This design was run with a modified .lib file in place of the original IHP SG13G2 PDK's. Gate delays, capacitances and power were changed (see the excerpt below), so these are not the results of the original IHP SG13G2. The PDK's .lef, .gds and wire RC files are unchanged.

**src/rtl/branch_predictor.sv**
```systemverilog
// -----------------------------------------------------------------------------
// branch_predictor
//
// Fetch-side branch predictor for the RV32I core. A direct-mapped branch
// target buffer holds a tag, a target and a valid bit per entry, with a 2-bit
// saturating direction counter alongside. Fetch looks it up combinationally
// every cycle; execute writes back every resolved branch/jump.
//
// Optional feature (macro GSHARE_EN): a global history register is XORed
// into the index for both lookup and update. The history seen at lookup is
// exported on predHist and must come back on updateHist with the resolution.
// With the macro undefined the table is purely PC indexed and the history
// ports do not exist.
//
// Ports:
//   clk              in   core clock, rising edge
//   rst_n            in   asynchronous active-low reset
//   fetchPC          in   PC being fetched this cycle
//   predTaken        out  predict a redirect to predTarget
//   predTarget       out  predicted target (0 on a BTB miss)
//   updateValid      in   execute reports a resolved control transfer
//   updatePC         in   PC of the resolved instruction
//   updateIsJump     in   JAL/JALR (unconditional)
//   updateTaken      in   resolved direction
//   updateTarget     in   resolved target address
//   updateMisaligned in   resolution raised a misaligned-target exception
//   flush            in   invalidate every entry (fence.i, context change)
//   predHist         out  (GSHARE_EN) global history used for this lookup
//   updateHist       in   (GSHARE_EN) history carried with the resolution
// -----------------------------------------------------------------------------
module branch_predictor #(
  parameter int ENTRIES  = 16,
  parameter int TAG_BITS = 8,
  parameter int XLEN     = 32
) (
  input  logic                        clk,
  input  logic                        rst_n,
  input  logic [XLEN-1:0]             fetchPC,
  output logic                        predTaken,
  output logic [XLEN-1:0]             predTarget,
  input  logic                        updateValid,
  input  logic [XLEN-1:0]             updatePC,
  input  logic                        updateIsJump,
  input  logic                        updateTaken,
  input  logic [XLEN-1:0]             updateTarget,
  input  logic                        updateMisaligned,
  input  logic                        flush
`ifdef GSHARE_EN
  ,
  output logic [$clog2(ENTRIES)-1:0]  predHist,
  input  logic [$clog2(ENTRIES)-1:0]  updateHist
`endif
);

  localparam int IDX = $clog2(ENTRIES);

  // ---------------------------------------------------------------------------
  // Counter helpers
  // ---------------------------------------------------------------------------
  function automatic logic [1:0] sat_inc(input logic [1:0] c);
    return (c == 2'b11) ? 2'b11 : c + 2'b01;
  endfunction

  function automatic logic [1:0] sat_dec(input logic [1:0] c);
    return (c == 2'b00) ? 2'b00 : c - 2'b01;
  endfunction

  // ---------------------------------------------------------------------------
  // Storage
  // ---------------------------------------------------------------------------
  logic [ENTRIES-1:0] valid;
  logic [1:0]         ctr        [ENTRIES];
  logic [TAG_BITS-1:0] tag_mem   [ENTRIES];
  logic [XLEN-1:0]    target_mem [ENTRIES];

`ifdef GSHARE_EN
  logic [IDX-1:0]     ghr;
`endif

  // ---------------------------------------------------------------------------
  // Lookup (combinational from the flops, no bypass of a same-cycle update)
  // ---------------------------------------------------------------------------
  logic [IDX-1:0]      fetch_idx;
  logic [TAG_BITS-1:0] fetch_tag;
  logic                fetch_hit;

`ifdef GSHARE_EN
  assign fetch_idx = fetchPC[IDX+1:2] ^ ghr;
  assign predHist  = ghr;
`else
  assign fetch_idx = fetchPC[IDX+1:2];
`endif
  assign fetch_tag = fetchPC[TAG_BITS+IDX+1:IDX+2];
  assign fetch_hit = valid[fetch_idx] && (tag_mem[fetch_idx] == fetch_tag);

  assign predTaken  = fetch_hit && ctr[fetch_idx][1];
  assign predTarget = fetch_hit ? target_mem[fetch_idx] : '0;

  // ---------------------------------------------------------------------------
  // Update decode
  // ---------------------------------------------------------------------------
  logic [IDX-1:0]      upd_idx;
  logic [TAG_BITS-1:0] upd_tag;
  logic                upd_en;
  logic                upd_hit;
  logic                upd_alloc;

`ifdef GSHARE_EN
  assign upd_idx = updatePC[IDX+1:2] ^ updateHist;
`else
  assign upd_idx = updatePC[IDX+1:2];
`endif
  assign upd_tag = updatePC[TAG_BITS+IDX+1:IDX+2];

  // A misaligned resolution never trains the predictor.
  assign upd_en    = updateValid && !updateMisaligned;
  assign upd_hit   = valid[upd_idx] && (tag_mem[upd_idx] == upd_tag);
  // Only transfers that actually redirect are worth a BTB slot.
  assign upd_alloc = !upd_hit && (updateTaken || updateIsJump);

  // ---------------------------------------------------------------------------
  // State update; flush outranks a simultaneous resolution
  // ---------------------------------------------------------------------------
  always_ff @(posedge clk or negedge rst_n) begin
    if (!rst_n) begin
      valid <= '0;
      for (int i = 0; i < ENTRIES; i++) begin
        ctr[i]        <= 2'b01;
        tag_mem[i]    <= '0;
        target_mem[i] <= '0;
      end
`ifdef GSHARE_EN
      ghr <= '0;
`endif
    end else if (flush) begin
      valid <= '0;
`ifdef GSHARE_EN
      ghr <= '0;
`endif
    end else if (upd_en) begin
      if (upd_hit) begin
        if (updateIsJump) begin
          ctr[upd_idx]        <= 2'b11;
          target_mem[upd_idx] <= updateTarget;
        end else if (updateTaken) begin
          ctr[upd_idx]        <= sat_inc(ctr[upd_idx]);
          target_mem[upd_idx] <= updateTarget;
        end else begin
          // Not-taken keeps the last known target for when it flips back.
          ctr[upd_idx] <= sat_dec(ctr[upd_idx]);
        end
      end else if (upd_alloc) begin
        valid[upd_idx]      <= 1'b1;
        tag_mem[upd_idx]    <= upd_tag;
        target_mem[upd_idx] <= updateTarget;
        // A fresh conditional starts weakly taken so one miss can demote it.
        ctr[upd_idx]        <= updateIsJump ? 2'b11 : 2'b10;
      end
`ifdef GSHARE_EN
      // History tracks conditional outcomes only.
      if (!updateIsJump) begin
        ghr <= {ghr[IDX-2:0], updateTaken};
      end
`endif
    end
  end

endmodule
```
**config.mk**
```make
export PLATFORM = ihp-sg13g2
export DESIGN_NAME = branch_predictor
export DESIGN_NICKNAME = d
export VERILOG_FILES = /design/src/rtl/branch_predictor.sv
export SDC_FILE = /design/constraint.sdc
export NUM_CORES = 1
export LEC_CHECK = 0
export BUFFER_PORTS_ARGS = -buffer_cell sg13g2_buf_4
export CAP_MARGIN = 20
export CORE_MARGIN = 20
export CORE_UTILIZATION = 61
export DETAILED_ROUTE_END_ITERATION = 6
export LIB_FILES = /design/modified/sg13g2_stdcell_typ_1p20V_25C.lib
export PLACE_DENSITY_LB_ADDON = 0.2
export SYNTH_ARGS = -nofsm -noshare
export SYNTH_HDL_FRONTEND = slang
export SYNTH_SLANG_ARGS = --single-unit
```
**constraint.sdc**
```tcl
create_clock -name clk -period 1.8 [get_ports clk]
set_input_delay 0.18 -clock clk [delete_from_list [all_inputs] [get_ports clk]]
set_output_delay 0.18 -clock clk [all_outputs]
set_load 0.03 [all_outputs]
```
**ihp-sg13g2_excerpts/config.mk**
```make
# Excerpt of ihp-sg13g2/config.mk
# A value set with ?= is a default, which the design's own settings replace.
export DONT_USE_CELLS += \
sg13g2_lgcp_1 \
sg13g2_sighold \
sg13g2_slgcp_1 \
sg13g2_dfrbp_2
export IO_PLACER_V ?= Metal2
export IO_PLACER_H ?= Metal3
export CORE_MARGIN ?= 17.5
export PLACE_DENSITY ?= 0.65
export MIN_ROUTING_LAYER    ?= Metal2
export MAX_ROUTING_LAYER    ?= Metal5
```
**ihp-sg13g2_excerpts/tech.lef**
```lef
# Excerpt of ihp-sg13g2/lef/sg13g2_tech.lef
LAYER Metal2
  TYPE ROUTING ;
  DIRECTION VERTICAL ;
  PITCH 0.48 ;
  WIDTH 0.20 ;
END Metal2
LAYER Metal3
  TYPE ROUTING ;
  DIRECTION HORIZONTAL ;
  PITCH 0.42 ;
  WIDTH 0.20 ;
END Metal3
LAYER Metal4
  TYPE ROUTING ;
  DIRECTION VERTICAL ;
  PITCH 0.48 ;
  WIDTH 0.20 ;
END Metal4
LAYER Metal5
  TYPE ROUTING ;
  DIRECTION HORIZONTAL ;
  PITCH 0.42 ;
  WIDTH 0.20 ;
END Metal5
# Excerpt of ihp-sg13g2/lef/sg13g2_stdcell.lef
SITE CoreSite
  CLASS CORE ;
  SIZE 0.48 BY 3.78 ;
END CoreSite
```
**ihp-sg13g2_excerpts/setRC.tcl**
```tcl
# Excerpt of ihp-sg13g2/setRC.tcl
# kohm/um and pF/um, for estimates until the routed wires are extracted.
set_layer_rc -layer Metal2 -resistance 2.53519E-03 -capacitance 1.69121E-04
set_layer_rc -layer Metal3 -resistance 1.54329E-03 -capacitance 1.82832E-04
set_layer_rc -layer Metal4 -resistance 6.31424E-04 -capacitance 1.66454E-04
set_layer_rc -layer Metal5 -resistance 6.84051E-04 -capacitance 8.57431E-05
set_wire_rc -signal -resistance 2.07259E-03 -capacitance 1.73072E-04
set_wire_rc -clock -resistance 2.48603E-03 -capacitance 1.44812E-04
```
**ihp-sg13g2_excerpts/modified/cells.lib**
```liberty
/* modified .lib: these are not the original PDK's values */
/* An excerpt, not the whole library; the values are the modified ones that the flow read. Cells:
   for some kinds of gate, the type with the most instances after synthesis (run 1). Some cells of
   the worst setup path after layout (run 1) are included. Delay tables are given for some arcs of
   that path, cut to the rows and columns near its slews and loads. Of an arc's conditions, only
   those that set its delay on the path are kept. The other tables are samples, cut to their first
   index points. Other cells, attributes and tables are omitted. */
/* /design/modified/sg13g2_stdcell_typ_1p20V_25C.lib (modified) */
library (sg13g2_stdcell_typ_1p20V_25C) {
  delay_model : table_lookup;
  capacitive_load_unit (1,pf);
  leakage_power_unit : "1pW";
  time_unit : "1ns";
  voltage_unit : "1V";
  nom_voltage : 1.2;
  power_lut_template (POWER_7x7ds1) {
    variable_1 : input_transition_time;
    variable_2 : total_output_net_capacitance;
  }
  lu_table_template (TIMING_DELAY_7x7ds1) {
    variable_1 : input_net_transition;
    variable_2 : total_output_net_capacitance;
  }
  power_lut_template (passive_POWER_7x1ds1) {
    variable_1 : input_transition_time;
  }
  cell (sg13g2_a21oi_1) {
    area : 9.072;
    cell_leakage_power : 138.517;
    pin (Y) {
      direction : "output";
      function : "!((A1*A2)+B1)";
      max_capacitance : 0.3;
    }
    pin (A1) {
      direction : "input";
      capacitance : 0.00301392;
    }
    pin (A2) {
      direction : "input";
      capacitance : 0.00304949;
    }
    pin (B1) {
      direction : "input";
      capacitance : 0.00287829;
    }
  }
  cell (sg13g2_a21oi_2) {
    area : 14.5152;
    pin (Y) {
      direction : "output";
      function : "!((A1*A2)+B1)";
      max_capacitance : 0.6;
      timing () {
        related_pin : "A2";
        timing_sense : negative_unate;
        timing_type : combinational;
        cell_fall (TIMING_DELAY_7x7ds1) {
          index_1 ("0.0186, 0.0966, 0.174");
          index_2 ("0.001, 0.0468");
          values ( \
            "0.0423541, 0.143442", \
            "0.0714485, 0.182324", \
            "0.0901021, 0.215883" \
          );
        }
      }
    }
    pin (A1) {
      direction : "input";
      capacitance : 0.00581304;
    }
    pin (A2) {
      direction : "input";
      capacitance : 0.00608028;
    }
    pin (B1) {
      direction : "input";
      capacitance : 0.00564011;
    }
  }
  cell (sg13g2_and2_1) {
    area : 9.072;
    cell_leakage_power : 356.41;
    pin (X) {
      direction : "output";
      function : "(A*B)";
      max_capacitance : 0.3;
      timing () {
        related_pin : "A";
        timing_sense : positive_unate;
        timing_type : combinational;
        cell_rise (TIMING_DELAY_7x7ds1) {
          index_1 ("0.0186, 0.0966");
          index_2 ("0.001, 0.0234");
          values ( \
            "0.0424304, 0.0864525", \
            "0.0630318, 0.107677" \
          );
        }
      }
    }
    pin (A) {
      direction : "input";
      capacitance : 0.0021866;
    }
    pin (B) {
      direction : "input";
      capacitance : 0.00218106;
    }
  }
  cell (sg13g2_buf_1) {
    area : 7.2576;
    cell_leakage_power : 141.206;
    pin (X) {
      direction : "output";
      function : "A";
      max_capacitance : 0.3;
      internal_power () {
        related_pin : "A";
        rise_power (POWER_7x7ds1) {
          index_1 ("0.0186, 0.0966");
          index_2 ("0.001, 0.0234");
          values ( \
            "0.005943, 0.0063694", \
            "0.00566077, 0.00601027" \
          );
        }
      }
    }
    pin (A) {
      direction : "input";
      capacitance : 0.00181071;
    }
  }
  cell (sg13g2_buf_8) {
    area : 23.5872;
    pin (X) {
      direction : "output";
      function : "A";
      max_capacitance : 2.4;
      timing () {
        related_pin : "A";
        timing_sense : positive_unate;
        timing_type : combinational;
        cell_fall (TIMING_DELAY_7x7ds1) {
          index_1 ("0.0966, 0.174");
          index_2 ("0.001, 0.1872");
          values ( \
            "0.0921822, 0.153595", \
            "0.114942, 0.178346" \
          );
        }
      }
    }
    pin (A) {
      direction : "input";
      capacitance : 0.00685262;
    }
  }
  cell (sg13g2_dfrbpq_1) {
    area : 48.9888;
    cell_leakage_power : 1286.5;
    pin (Q) {
      direction : "output";
      function : "IQ";
      max_capacitance : 0.3;
      timing () {
        related_pin : "CLK";
        timing_sense : non_unate;
        timing_type : rising_edge;
        cell_fall (TIMING_DELAY_7x7ds1) {
          index_1 ("0.0186, 0.0966, 0.174");
          index_2 ("0.001, 0.0234, 0.039");
          values ( \
            "0.177428, 0.240486, 0.280291", \
            "0.220678, 0.283881, 0.323843", \
            "0.249754, 0.312923, 0.352842" \
          );
        }
      }
    }
    pin (CLK) {
      direction : "input";
      capacitance : 0.00265889;
      internal_power () {
        rise_power (passive_POWER_7x1ds1) {
          index_1 ("0.0186, 0.0966, 0.174");
          values ( \
            "0.0151341, 0.0146049, 0.0146411" \
          );
        }
      }
    }
    pin (D) {
      direction : "input";
      capacitance : 0.00136284;
    }
    pin (RESET_B) {
      direction : "input";
      capacitance : 0.00488319;
    }
    ff (IQ,IQN) {
      clear : "RESET_B'";
      clocked_on : "CLK";
      next_state : "D";
    }
  }
  cell (sg13g2_inv_4) {
    area : 10.8864;
    cell_leakage_power : 654.914;
    pin (Y) {
      direction : "output";
      function : "!(A)";
      max_capacitance : 1.2;
      timing () {
        related_pin : "A";
        timing_sense : negative_unate;
        timing_type : combinational;
        cell_rise (TIMING_DELAY_7x7ds1) {
          index_1 ("0.0186, 0.0966");
          index_2 ("0.001, 0.0936, 0.156");
          values ( \
            "0.0163758, 0.0827214, 0.12526", \
            "0.0304447, 0.124288, 0.168472" \
          );
        }
      }
    }
    pin (A) {
      direction : "input";
      capacitance : 0.00841583;
    }
  }
  cell (sg13g2_mux2_1) {
    area : 18.144;
    cell_leakage_power : 327.631;
    pin (X) {
      direction : "output";
      function : "(!S*A0)+(S*A1)";
      max_capacitance : 0.3;
      internal_power () {
        related_pin : "S";
        rise_power (POWER_7x7ds1) {
          index_1 ("0.0186, 0.0966");
          index_2 ("0.001, 0.0234");
          values ( \
            "0.00862293, 0.0089845", \
            "0.00853616, 0.00887939" \
          );
        }
      }
    }
    pin (A0) {
      direction : "input";
      capacitance : 0.00230786;
    }
    pin (A1) {
      direction : "input";
      capacitance : 0.00239423;
    }
    pin (S) {
      direction : "input";
      capacitance : 0.00419176;
    }
  }
  cell (sg13g2_mux4_1) {
    area : 38.1024;
    pin (X) {
      direction : "output";
      function : "(A0*(!S0*!S1))+(A1*(S0*!S1))+(A2*(!S0*S1))+(A3*(S0*S1))";
      max_capacitance : 0.3;
      timing () {
        related_pin : "A1";
        timing_sense : positive_unate;
        timing_type : combinational;
        cell_fall (TIMING_DELAY_7x7ds1) {
          index_1 ("0.0186, 0.0966");
          index_2 ("0.001, 0.0234");
          values ( \
            "0.0986882, 0.147206", \
            "0.117325, 0.165884" \
          );
        }
      }
    }
    pin (A0) {
      direction : "input";
      capacitance : 0.00230939;
    }
    pin (A1) {
      direction : "input";
      capacitance : 0.00229058;
    }
    pin (A2) {
      direction : "input";
      capacitance : 0.00230827;
    }
    pin (A3) {
      direction : "input";
      capacitance : 0.00235953;
    }
    pin (S0) {
      direction : "input";
      capacitance : 0.00684649;
    }
    pin (S1) {
      direction : "input";
      capacitance : 0.00416498;
    }
  }
  cell (sg13g2_nand2_1) {
    area : 7.2576;
    cell_leakage_power : 142.992;
    pin (Y) {
      direction : "output";
      function : "!(A*B)";
      max_capacitance : 0.3;
    }
    pin (A) {
      direction : "input";
      capacitance : 0.00291479;
    }
    pin (B) {
      direction : "input";
      capacitance : 0.0030079;
    }
  }
  cell (sg13g2_nand3_1) {
    area : 9.072;
    pin (Y) {
      direction : "output";
      function : "!(A*B*C)";
      max_capacitance : 0.3;
      timing () {
        related_pin : "A";
        timing_sense : negative_unate;
        timing_type : combinational;
        cell_fall (TIMING_DELAY_7x7ds1) {
          index_1 ("0.0186, 0.0966, 0.174");
          index_2 ("0.001, 0.0234");
          values ( \
            "0.0316293, 0.129775", \
            "0.0499828, 0.156298", \
            "0.0616559, 0.181677" \
          );
        }
      }
    }
    pin (A) {
      direction : "input";
      capacitance : 0.00290857;
    }
    pin (B) {
      direction : "input";
      capacitance : 0.00303958;
    }
    pin (C) {
      direction : "input";
      capacitance : 0.00300896;
    }
  }
  cell (sg13g2_nor2_1) {
    area : 7.2576;
    cell_leakage_power : 167.505;
    pin (Y) {
      direction : "output";
      function : "!(A+B)";
      max_capacitance : 0.3;
    }
    pin (A) {
      direction : "input";
      capacitance : 0.00209807;
    }
    pin (B) {
      direction : "input";
      capacitance : 0.00201415;
    }
  }
  cell (sg13g2_nor4_2) {
    area : 21.7728;
    pin (Y) {
      direction : "output";
      function : "!(A+B+C+D)";
      max_capacitance : 0.6;
      timing () {
        related_pin : "B";
        timing_sense : negative_unate;
        timing_type : combinational;
        cell_rise (TIMING_DELAY_7x7ds1) {
          index_1 ("0.0186, 0.0966");
          index_2 ("0.001, 0.0468");
          values ( \
            "0.0734174, 0.263034", \
            "0.0909227, 0.281457" \
          );
        }
      }
    }
    pin (A) {
      direction : "input";
      capacitance : 0.00397363;
    }
    pin (B) {
      direction : "input";
      capacitance : 0.00394484;
    }
    pin (C) {
      direction : "input";
      capacitance : 0.00391372;
    }
    pin (D) {
      direction : "input";
      capacitance : 0.00381844;
    }
  }
  cell (sg13g2_o21ai_1) {
    area : 9.072;
    cell_leakage_power : 287.473;
    pin (Y) {
      direction : "output";
      function : "!((A1+A2)*B1)";
      max_capacitance : 0.3;
      timing () {
        related_pin : "B1";
        timing_sense : negative_unate;
        timing_type : combinational;
        when : "(!A1 * A2)";
        cell_rise (TIMING_DELAY_7x7ds1) {
          index_1 ("0.0186, 0.0966");
          index_2 ("0.001, 0.0234");
          values ( \
            "0.0183479, 0.0727041", \
            "0.0349944, 0.103079" \
          );
        }
      }
    }
    pin (A1) {
      direction : "input";
      capacitance : 0.00229265;
    }
    pin (A2) {
      direction : "input";
      capacitance : 0.00227161;
    }
    pin (B1) {
      direction : "input";
      capacitance : 0.00218255;
    }
  }
  cell (sg13g2_or2_1) {
    area : 9.072;
    cell_leakage_power : 287.238;
    pin (X) {
      direction : "output";
      function : "(A+B)";
      max_capacitance : 0.3;
      timing () {
        related_pin : "A";
        timing_sense : positive_unate;
        timing_type : combinational;
        cell_rise (TIMING_DELAY_7x7ds1) {
          index_1 ("0.0186, 0.0966");
          index_2 ("0.001, 0.0234");
          values ( \
            "0.0518574, 0.112554", \
            "0.086048, 0.147226" \
          );
        }
      }
    }
    pin (A) {
      direction : "input";
      capacitance : 0.00185156;
    }
    pin (B) {
      direction : "input";
      capacitance : 0.00172284;
    }
  }
  cell (sg13g2_xnor2_1) {
    area : 14.5152;
    cell_leakage_power : 243.459;
    pin (Y) {
      direction : "output";
      function : "!(A^B)";
      max_capacitance : 0.3;
    }
    pin (A) {
      direction : "input";
      capacitance : 0.00556557;
    }
    pin (B) {
      direction : "input";
      capacitance : 0.00503743;
    }
  }
  cell (sg13g2_xor2_1) {
    area : 14.5152;
    pin (X) {
      direction : "output";
      function : "(A^B)";
      max_capacitance : 0.3;
      timing () {
        related_pin : "B";
        timing_sense : positive_unate;
        timing_type : combinational;
        when : "!A";
        cell_fall (TIMING_DELAY_7x7ds1) {
          index_1 ("0.0186, 0.0966");
          index_2 ("0.001, 0.0234");
          values ( \
            "0.0672005, 0.117757", \
            "0.0931077, 0.144863" \
          );
        }
      }
    }
    pin (A) {
      direction : "input";
      capacitance : 0.00568782;
    }
    pin (B) {
      direction : "input";
      capacitance : 0.00508425;
    }
  }
}
```
# results with the modified .lib
======== Word-level counts from Yosys, hierarchy flattened ========
Index checks and enable logic that the tools add are counted.
W data, S select, Z words.
operators by class
  $add $sub $neg .......................... 2
  order comparisons ....................... 6
  eq/ne operators ......................... 5
  muxes and demuxes ....................... 48
  bitwise gates (word level) .............. 6
  reduce and logical (&&, ||, !) cells .... 18
operators with widths
  cell                  number
  $mux W512             4
  $bwmux W512           1
  $mux W32              8
  $bmux W32 S4          1
  $bwmux W128           1
  $demux W32 S4         1
  $bwmux W32            3
  $bmux W8 S4           2
  $mux W16              4
  $mux W8               5
  $demux W8 S4          1
  $or A32 B32 Y32       1
  $bmux W2 S4           2
  $eq A8 B8 Y1          2
  $or A16 B16 Y16       1
  $mux W2               7
  $ge A5 B5 Y1 const B  2
  $lt A4 B5 Y1 const B  2
  $not A4 Y5            2
  $bmux W1 S4           2
  $demux W2 S4          1
  $reduce_and A4 Y1     2
  $logic_and A1 B1 Y1   7
  $reduce_and A3 Y1     2
  14 further kinds      21
word-level totals
  bits in registers ....................... 688
  input port bits ......................... 103
  output and inout port bits .............. 33
  logic and storage cells ................. 134

======== Depth between registers and ports, before layout ========
Gate-level depths: netlist (run 1).
  depth after elaboration ................. 12
  gate-level depth with buffers ........... 15
  mapped depth without buffers ............ 8

======== Worst setup path after synthesis (run 1) ========
No wires, ideal clock.
  path type ............................... input port to output port
  start ................................... in fetchPC[2]
  end ..................................... out predTarget[10]
  arrival time ............................ 1261 ps
  data required time ...................... 1620 ps
  path slack .............................. 359 ps
  stages .................................. 10
  path buffers ............................ 4
  cells stage by stage .................... buf_4 -> buf_2 -> mux4_1 -> mux4_1 -> xor2_1 -> nor4_1 -> nand3_1 -> buf_2 -> buf_2 -> nor2b_1
on the way
  longest elaborated chain between the ends .. 7
  elaborated cells on any way between the ends .. 12
  classes of those cells .................. eq/ne: 1; mux: 9; bitwise: 1; reduce/logical: 1
RTL lines
  what                                         line    text
  start: declaration                           38      input logic [XLEN-1:0] fetchPC,
  $not A4 Y5 (implied by the code)             94, 97
  $bmux W8 S4                                  94      assign fetch_hit = valid[fetch_idx] && (tag_mem[fetch_idx] == fetch_tag);
  $mux W8 (implied by the code) (2 in series)  94
  $eq A8 B8 Y1                                 94
  $logic_and A1 B1 Y1                          94
  $mux W32 *                                   97      assign predTarget = fetch_hit ? target_mem[fetch_idx] : '0;
  end: declaration                             40      output logic [XLEN-1:0] predTarget,
Mark *: on every way between the ends. The rest lies on a longest branch, timed or not. The select of a mux whose other input is x is not followed.

======== Final worst setup path (run 1) ========
  start ................................... reg tag_mem[36] (netlist bit)
  end ..................................... out predTarget[1]
on the way
  longest elaborated chain between the ends .. 6
RTL lines
  what                                         line  text
  start: declaration                           73    logic [TAG_BITS-1:0] tag_mem [ENTRIES];
  start signal: indexed assignment             154   tag_mem[upd_idx] <= upd_tag;
  $bmux W8 S4                                  94
  $mux W8 (implied by the code) (2 in series)  94
  $eq A8 B8 Y1                                 94
  $logic_and A1 B1 Y1                          94
  $mux W32                                     97
Every way passes these cells. The select of a mux whose other input is x is not followed.

======== The excerpt's cells in the synthesized netlist (run 1) ========
instances and area
  cell              number  total area (sq um)
  dfrbpq_1          688     33704.3
  mux2_1            669     12138.3
  mux4_1            250     9525.6
  buf_1             124     899.9
  o21ai_1           69      626.0
  nand2_1           55      399.2
  nor2_1            46      333.8
  a21oi_1           37      335.7
  buf_8             29      684.0
  xnor2_1           14      203.2
  xor2_1            9       130.6
  and2_1            7       63.5
  nand3_1           6       54.4
  a21oi_2           2       29.0
  inv_4             1       10.9
  or2_1             1       9.1
  other types (14)  216     2365.9
  total             2223    61513.6

======== Slew, load and delay along the final worst setup path (run 1) ========
Loads are pin plus wire capacitance. Wire resistance can move a delay away from a plain table lookup.
launch
  path type ............................... flip-flop to output port
  clock arrival at the launching flip-flop .. 0.2856 ns
arcs
  cell      arc       edge in and out  wire delay to the input (ns)  input transition (ns)  load (pF)  arc delay (ns)  arrival at the output (ns)
  dfrbpq_1  CLK to Q  rise to fall     0.0000                        0.0223                 0.0216     0.2372          0.5227
  mux4_1    A1 to X   fall to fall     0.0005                        0.0850                 0.0053     0.1239          0.6472
  nand2b_1  A_N to Y  fall to fall     0.0000                        0.0271                 0.0052     0.0607          0.7079
  o21ai_1   B1 to Y   fall to rise     0.0000                        0.0346                 0.0105     0.0459          0.7539
  a21oi_2   A2 to Y   rise to fall     0.0001                        0.0945                 0.0066     0.0842          0.8383
  xor2_1    B to X    fall to fall     0.0001                        0.0594                 0.0060     0.0923          0.9306
  nor4_2    B to Y    fall to rise     0.0001                        0.0498                 0.0100     0.1177          1.0484
  nand3_1   A to Y    rise to fall     0.0001                        0.1031                 0.0157     0.1212          1.1698
  buf_8     A to X    fall to fall     0.0001                        0.1120                 0.0819     0.1197          1.2895
  buf_1     A to X    fall to fall     0.0048                        0.0458                 0.0053     0.0688          1.3631
  nor2b_1   A to Y    fall to rise     0.0000                        0.0245                 0.0158     0.0866          1.4497
  buf_8     A to X    rise to rise     0.0004                        0.1000                 0.0347     0.0993          1.5494
at the end point
  arrival time ............................ 1.5499 ns
  data required time ...................... 1.6200 ns
  path slack .............................. 0.0701 ns

# results with the modified .lib
==> impl_metrics.ini, run 1 <==
[timing]
setup_viol = 0
fin_worst_skew_ns = 0.009499
grt_setup_unrepaired = true
period_share_pct = 96.11
drv_fanout = 1
max_freq_ghz = 0.5781
fin_ws_ns = 0.07007
max_slew.worst_pin.slew_ns = 0.4091
slew_headroom_pct = 83.69
timing.final.max_slew_violations = 0
fin_crit_ns = 1.730
finalHoldViolCount = 0

[grt]
grt-ovfl-total = 0
grt_max_degree = 17
first_global_vias = 22207
antenna_found_initial = 0
grt_pass1_wl_um = 175500
grtUsageTotal_pct = 11.85

[pwr]
intPower_mw = 43.01
switching_power_mw = 5.910
power.leakage_nw = 3628
clockPowerShare_pct = 27.9
powerDensity_nw_per_um2 = 702.7
peakVddDrop_uv = 11370
combPwrFrac_pct = 6.4
power_mw = 48.92
sw_frac_of_total_pct = 12.08
p_seq_share_pct = 65.7

[worst_setup_path]
crit-reg2reg-launch = valid[3]
path_class = flip-flop to primary output
crit_chain = mux4_1, nand2b_1, o21ai_1, a21oi_2, xor2_1, nor4_2, nand3_1, buf_8, buf_1, nor2b_1, buf_8
crit_top_cell = buf_8
critPathMaxStageDelay_ns = 0.24
worstSetupStartpointType = flip-flop
cp_slowest_cell = dfrbpq_1
critPathRequiredTime_ns = 1.62
crit_start = tag_mem[36]
arrival_ns = 1.55
crit_path_max_fanout = 7
crit_path_end_kind = primary output

[cts]
cts_tree = done
clock_latency_ns = 0.29
clk_pin_slew_ns = 0.02
clockBufferDepth = 3
clockRootBuffer = buf_16
numClockSinks = 688
cts_buffers = 103
cts-htree-levels = 4

[status]
violations = max-fanout violations
status = finished with violations

[synthesis]
synth_nets = 2326
yosys.area_share.xor_xnor_pct = 0.5427
synthSimpleGateAreaFrac_pct = 2.849
avgSynthCellArea_um2 = 27.67
yosysWarnings = 1
yosys-mux-area-fraction_pct = 35.22
synth_comb_area_leader = multiplexers
synthCells = 2223
ys_ff_latch = 688
synthDistinctLibCells = 30
yosys.area.top_type_share_pct = 54.79
synth.largest_area_cell = dfrbpq_1
synth_area_leaders = dfrbpq_1 (55%), mux2_1 (20%), mux4_1 (15%), buf_1 (1.5%), buf_2 (1.4%)
ys_seq_area_share_pct = 54.79
syn_area_um2 = 61510
synth_compound_area_share_pct = 1.672

[die]
fp.dieArea_um2 = 127800
tap_cells = 0
initial_core_util_pct = 61.80
core-area_um2 = 99540
num_rows = 83
die_x_um = 357.6
die_y_um = 357.6
io_pins = 136

[finish]
diodes = 0
final_util_pct = 69.94
drive_gt1_share_pct = 13.78
area_growth_pct = 13.18
finalInstanceArea_um2 = 69620
most-common-layout-cells = dfrbpq_1 (675), mux2_1 (669), buf_1 (395)
nNetsFinal = 2788
final_common_cell = dfrbpq_1

[route]
wirelength_um = 117500
drc = 0
vias_per_cell = 7.577
via_count = 20406
metal4_length_um = 2458
drtIter0Drc = 1052
antenna_left = 0
wl_metal3_um = 53030
first_pass_iters = 5
wl_per_cell_um = 43.64
wl_metal2_um = 61710

[run]
cap_violations = 0

[placed_design]
dpl_cell_area_um2 = 63750
gp_congestion = 0.4962
port_buffers = 95
dp_worst_setup_slack_ns = -0.05472
dp_hpwl_um = 86300

[min_path]
min_from = flush
hp-class = input pin to flip-flop
[path summary, 6_finish.rpt]
kind / slack (ns) / endpoint / cells past startpoint
min: 0.04 / valid[1] / 2
min in group asynchronous: 0.31 / ctr[30] / 2
max reg2reg: 0.18 / ctr[9] / 12
max: 0.07 / predTarget[1] / 11
min reg2reg: 0.29 / ctr[6] / 2
max in group asynchronous: 0.80 / target_mem[285] / 5
[cells in the mapped netlist, drive strengths merged]
cell type	n
nor4	4
buf	273
a22oi	1
or2	1
nor2	59
nand3	6
a21o	1
nand4	3
dfrbpq	688
a221oi	1
nor3	17
mux2	669
nand2b	10
inv	1
and4	1
nor2b	43
nand3b	2
o21ai	69
nand2	55
and2	7
mux4	250
xnor2	14
xor2	9
a21oi	39
[cell type report]
class	instances	area (um2)
sequential	688	33730
fill	3865	29920
multi-input combinational	1261	24850
timing repair buffer	630	5906
clock buffer	113	5126
inverter	1	10.89
[per-stage QoR]
step,instances,hold slack (ns),setup TNS (ns)
after global placement,2555,0.2761,-0.3816
final,2693,0.04151,0
after global routing,2693,0.006144,-0.1873
after CTS,2677,0.0007962,0
after detailed placement,2555,0.2796,-0.6946
after floorplan,2223,0.2647,0
[metal layers]
metal	part of all wire (%)	global-route usage [%]
Metal2	53	28.90
Metal3	45	19.19
Metal4	2.1	0.1394
Metal5	0.28	0.1095
[timing repair]
item	in CTS	in global routing
resized for setup	19	59
endpoints found under the hold margin	14	41
setup buffers	0	5
pin swaps	0	3
setup endpoints to repair	31	32
hold buffers	9	12
cloned	0	0
[worst max-delay path: cells and delay by family, from the launching register on]
family                 cells  cell delay [ns]
AND/OR/NAND/NOR            4             0.39
flip-flops                 1             0.24
multiplexers               1             0.12
XOR/XNOR                   1             0.09
buffers and inverters      3             0.29
AO/OA/AOI/OAI              2             0.13
[state kept, by name, summed over array words and instances, names as in the netlist]
signal and count:
valid 16, tag_mem 128, target_mem 512, ctr 32
[power by group through the flow]
stage	Combinational [mW]	Sequential, mW	Clock [mW]
floorplan	2.34	32.0	0
global placement	2.98	32.2	0
detailed placement	3.06	32.3	0
CTS	3.11	32.1	13.6
global route	3.37	32.2	14.2
finish	3.15	32.1	13.6
[logic make-up (layout without fill, tap and decap cells)]
group	after synthesis	in the layout
AO/OA/AOI/OAI	111	111
XOR/XNOR	23	23
multiplexers	919	919
buffers and inverters	274	744
flip-flops	688	688
AND/OR/NAND/NOR	208	208
Power figures use the tool's default switching activity.
==> run 2, diff against run 1 <==
--- a/config.mk
+++ b/config.mk
@@ -7,8 +7,10 @@
 export LEC_CHECK = 0
 export BUFFER_PORTS_ARGS = -buffer_cell sg13g2_buf_4
 export CAP_MARGIN = 20
+export CELL_PAD_IN_SITES_DETAIL_PLACEMENT = 1
+export CELL_PAD_IN_SITES_GLOBAL_PLACEMENT = 1
 export CORE_MARGIN = 20
-export CORE_UTILIZATION = 61
+export CORE_UTILIZATION = 54
 export DETAILED_ROUTE_END_ITERATION = 6
 export LIB_FILES = /design/modified/sg13g2_stdcell_typ_1p20V_25C.lib
 export PLACE_DENSITY_LB_ADDON = 0.2
# results with the modified .lib
==> run 2 against run 1 <==
The flow still finishes with violations (max-fanout violations). Utilization fell by 7.4 points. Sequential power about the same. Cell count increased by 0.37%. Non-clock buffer count increased by 10. Register-to-register slack gained 0.04 ns. First-iteration DRC count down 17%. Sequential share of layout area down 0.31 points. Hold slack better by 0.019 ns. Fmax down 1.1%. Routed wire length up 7.5%. Critical path type is now input pin to primary output. Largest power group unchanged.
==> impl_metrics.ini, run 2 (synthesis results as in run 1) <==
[worst_setup_path]
rr_worst_depth = 12
crit_chain = buf_4, buf_1, buf_1, buf_1, mux4_1, mux4_1, nor2b_2, buf_8
crit-reg2reg-launch = valid[11]
r2r_setup_slack_ns = 0.22
crit_top_cell = buf_1
critPathMaxStageDelay_ns = 0.36
cp_slowest_cell = buf_1
crit_path_max_fanout = 8
arrival_ns = 1.57
r2r-end = ctr[0]
critPathRequiredTime_ns = 1.62
worstSetupStartpointType = input pin
crit_path_end_kind = primary output
path_class = input pin to primary output

[timing]
slew_headroom_pct = 81.72
drv_fanout = 1
max_slew.worst_pin.slew_ns = 0.4583
setup_viol = 0
period_share_pct = 97.22
grt_setup_unrepaired = true
fin_crit_ns = 1.750
fin_worst_skew_ns = 0.01220
timing.final.max_slew_violations = 0
max_freq_ghz = 0.5714
holdWs_ns = 0.06022
finalHoldViolCount = 0

[min_path]
hp-class = input pin to flip-flop
worstHoldEndpoint = target_mem[150]
hold_path_depth = 2
min_from = updateTarget[22]

[placed_design]
port_buffers = 95
dp_hpwl_um = 92100
dpl_cell_area_um2 = 63720
gp_congestion = 0.4948

[die]
initial_core_util_pct = 54.88
core-area_um2 = 112100
tap_cells = 0
num_rows = 88
io_pins = 136
fp.dieArea_um2 = 142500
die_x_um = 377.5
die_y_um = 377.5

[finish]
most-common-layout-cells = dfrbpq_1 (675), mux2_1 (669), buf_1 (410)
nNetsFinal = 2798
drive_gt1_share_pct = 13.98
area_growth_pct = 13.90
final_common_cell = dfrbpq_1
top_register = target_mem
diodes = 0
finalInstanceArea_um2 = 70070
top_regs = target_mem x512, tag_mem x128, ctr x32
largest_reg_flops = 512

[cts]
numClockSinks = 688
clockRootBuffer = buf_16
clk_pin_slew_ns = 0.02
clockBufferDepth = 3
cts-htree-levels = 4
cts_tree = done
clock_latency_ns = 0.30
cts_buffers = 103

[grt]
first_global_vias = 22710
grt_max_degree = 17
grt_pass1_wl_um = 187100
antenna_found_initial = 0
grtUsageTotal_pct = 11.34
grt-ovfl-total = 0

[pwr]
sw_frac_of_total_pct = 12.34
intPower_mw = 43.04
peakVddDrop_uv = 7886
combPwrFrac_pct = 6.6
power.leakage_nw = 4293
switching_power_mw = 6.061
clockPowerShare_pct = 28.0
powerDensity_nw_per_um2 = 700.8
p_seq_share_pct = 65.5

[route]
wirelength_um = 126400
drc = 0
via_count = 20531
first_pass_iters = 5
wl_per_cell_um = 46.75
vias_per_cell = 7.596
drtIter0Drc = 872
antenna_left = 0

[status]
violations = max-fanout violations
status = finished with violations

[run]
cap_violations = 0
-- run 2: changes by cell type in the layout (fill, tap and decap cells not counted), sizes merged --
cell,change
buf,+4
dlygate4sd3,+6
-- run 2: worst max-delay path by stage --
stage	startpoint	end	slack [ns]	depth (start not counted)
after floorplan	fetchPC[2]	predTarget[10]	0.36	10
after global placement	fetchPC[2]	predTarget[15]	-0.07	14
after detailed placement	fetchPC[2]	predTarget[21]	-0.09	11
after CTS	tag_mem[60]	predTarget[17]	-0.002	12
after global routing	tag_mem[4]	predTarget[27]	-0.05	13
final	fetchPC[4]	predTarget[6]	0.05	8
-- run 2: timing repair --
| item | CTS | global route |
|---|---|---|
| hold endpoints to repair | 50 | 12 |
| pin swaps | 2 | 5 |
| gates cloned | 0 | 0 |
| resized for setup | 57 | 51 |
| setup buffers | 2 | 9 |
| hold buffers | 23 | 4 |
| endpoints found under the setup margin | 33 | 33 |
-- run 2: final cells by class --
class,instances,area (um2)
clock buffers,113,5126
inverters,1,10.89
repair buffers,640,6285
fillers,5658,42020
multi-input cells,1261,24920
flip-flops and latches,688,33730
-- run 2: worst max-delay path, delay by kind of cell --
kind | cells | cell delay (ns)
mux | 2 | 0.32
simple gates | 1 | 0.06
buf+inv | 5 | 1.00
-- run 2: through the flow --
| stage | total power, mW | instances | util (%) | TNS (ns) | setup slack [ns] |
|---|---|---|---|---|---|
| 4_1_cts | 49.09 | 2690 | 62.05 | -0.002528 | -0.002324 |
| 3_3_place_gp | 35.24 | 2552 | 56.85 | -0.9581 | -0.06859 |
| 3_5_place_dp | 35.42 | 2552 | 56.85 | -1.005 | -0.09115 |
| 6_report | 49.11 | 2703 | 62.51 | 0 | 0.05001 |
| 2_1_floorplan | 34.39 | 2223 | - | 0 | 0.3590 |
| 5_1_grt | 50.02 | 2703 | 62.51 | -0.8287 | -0.05204 |
-- run 2: routing by layer --
layer | track usage [%] | vias up | routed length [um]
Metal4 | 0.2444 | 3 | 1974
Metal1 | - | 9980 | -
Metal5 | 0 | - | 9
Metal2 | 28.11 | 10280 | 69300
Metal3 | 18.01 | 268 | 55070
-- run 2: power by group through the flow --
stage	clock, mW	sequential, mW	combinational, mW
floorplan	0	32.0	2.34
global placement	0	32.2	3.00
detailed placement	0	32.3	3.10
CTS	13.8	32.1	3.18
global route	14.3	32.3	3.45
finish	13.7	32.1	3.22
==> run 3, diff against run 2 <==
--- a/config.mk
+++ b/config.mk
@@ -7,12 +7,13 @@
 export LEC_CHECK = 0
 export BUFFER_PORTS_ARGS = -buffer_cell sg13g2_buf_4
 export CAP_MARGIN = 20
-export CELL_PAD_IN_SITES_DETAIL_PLACEMENT = 1
+export CELL_PAD_IN_SITES_DETAIL_PLACEMENT = 0
 export CELL_PAD_IN_SITES_GLOBAL_PLACEMENT = 1
 export CORE_MARGIN = 20
 export CORE_UTILIZATION = 54
 export DETAILED_ROUTE_END_ITERATION = 6
 export LIB_FILES = /design/modified/sg13g2_stdcell_typ_1p20V_25C.lib
+export MAX_ROUTING_LAYER = Metal4
 export PLACE_DENSITY_LB_ADDON = 0.2
 export SYNTH_ARGS = -nofsm -noshare
 export SYNTH_HDL_FRONTEND = slang
# results with the modified .lib
==> run 3 against run 2 <==
The flow still finishes with violations (max-fanout violations). Register-to-register slack gained 0.05 ns. Routed wire length shrank 4.7%. Critical endpoint unchanged. Count of clock-buffer cells in the layout unchanged.
==> impl_metrics.ini, run 3 (synthesis results as in run 1) <==
[status]
status = finished with violations
violations = max-fanout violations

[die]
io_pins = 136
fp.dieArea_um2 = 142500
die_x_um = 377.5
core-area_um2 = 112100
initial_core_util_pct = 54.88
die_y_um = 377.5
tap_cells = 0
num_rows = 88

[placed_design]
dp_hpwl_um = 88520
dp_worst_setup_slack_ns = -0.09243
dpl_cell_area_um2 = 63720
port_buffers = 95
gp_congestion = 0.6109
dpl.cell_count = 2552

[timing]
max_freq_ghz = 0.5668
grt_setup_unrepaired = true
max_slew.worst_pin.slew_ns = 0.4459
period_share_pct = 98.02
timing.final.max_slew_violations = 0
fin_worst_skew_ns = 0.01204
fin_ws_ns = 0.03562
finalHoldViolCount = 0
fin_crit_ns = 1.764
setup_viol = 0
slew_headroom_pct = 82.22
drv_fanout = 1

[grt]
grtUsageTotal_pct = 15.00
first_global_vias = 22375
grt_pass1_wl_um = 179800
grt-ovfl-total = 0
grt_max_degree = 17
antenna_found_initial = 0

[cts]
clockBufferDepth = 3
cts_buffers = 103
clock_latency_ns = 0.30
cts_tree = done
cts-htree-levels = 4
clockRootBuffer = buf_16
numClockSinks = 688
clk_pin_slew_ns = 0.02

[route]
drc = 0
first_pass_iters = 4
wl_per_cell_um = 44.61
antenna_left = 0
vias_per_cell = 7.516
wirelength_um = 120400
drtIter0Drc = 968
via_count = 20294

[finish]
final_cell_count_no_fill = 2700
nNetsFinal = 2795
drive_gt1_share_pct = 14.15
most-common-layout-cells = dfrbpq_1 (673), mux2_1 (669), buf_1 (407)
finalInstanceArea_um2 = 69980
multi_input_comb_area_um2 = 24920
largest_reg_flops = 512
nFillCells = 4911
area_growth_pct = 13.76
diodes = 0
final-seq-area_um2 = 33730
top_regs = target_mem x512, tag_mem x128, ctr x32
final_common_cell = dfrbpq_1
top_register = target_mem

[pwr]
peakVddDrop_uv = 11580
power.leakage_nw = 4598
powerDensity_nw_per_um2 = 699.8

[worst_setup_path]
critPathRequiredTime_ns = 1.62
crit-reg2reg-launch = valid[1]
worstSetupStartpointType = input pin
crit_path_max_fanout = 8
crit_start = fetchPC[4]
arrival_ns = 1.58
crit_path_end_kind = primary output
rr_worst_depth = 12
path_class = input pin to primary output

[run]
cap_violations = 0

[min_path]
hold_path_depth = 2
min_from = updateTarget[4]
hp-class = input pin to flip-flop
[run 3: cell types whose count changed in the layout (fill, tap and decap cells not counted), sizes merged]
cell         before  now
buf             726  725
dlygate4sd3      27   25
[run 3: critical path: stages]
cell     delay, ns
buf_4         0.10
buf_1         0.20
buf_1         0.28
buf_1         0.34
mux4_1        0.20
mux4_1        0.13
nor2b_2       0.06
buf_8         0.07
[run 3: path summary, 6_finish.rpt]
| check | slack, ns | to |
|---|---|---|
| worst min register to register | 0.29 | ctr[20] |
| min in group asynchronous | 0.17 | tag_mem[49] |
| worst max register to register | 0.27 | ctr[4] |
| worst max-delay path | 0.04 | predTarget[6] |
| worst min-delay path | 0.05 | target_mem[356] |
| max in group asynchronous | 0.83 | target_mem[87] |
[run 3: metrics by stage]
step                      total power [mW]  utilization, %  TNS, ns  hold slack (ns)
final                                48.97           62.43        0          0.05452
after global routing                 49.92           62.43  -0.8648         0.001052
after CTS                            48.98           61.85        0         0.002691
after detailed placement             35.37           56.85   -1.246           0.2794
after global placement               35.24           56.85  -0.9581           0.2756
after floorplan                      34.39               -        0           0.2647
[run 3: routing by layer]
layer	track usage (%)	routed length [um]
Metal2	26.34	64360
Metal3	17.79	54440
Metal4	0.1443	1647
Metal5	-	0
[run 3: where the power goes]
group          internal, mW  switching, mW
combinational          2.04           1.14
clock                  9.47           4.20
sequential             31.5          0.591
total                  43.0           5.93
[run 3: timing repair]
action | CTS | global route
gates resized for setup | 28 | 83
setup buffers | 2 | 9
hold buffers | 20 | 5
setup endpoints to repair | 33 | 33
hold endpoints to repair | 48 | 9
pin swaps | 1 | 4
[run 3: final cells by class]
type / instances / area share (%)
Clock buffer: 113 / 7.325
Inverter: 1 / 0.01556
Multi-Input combinational cell: 1261 / 35.61
Sequential cell: 688 / 48.20
Timing Repair Buffer: 637 / 8.849
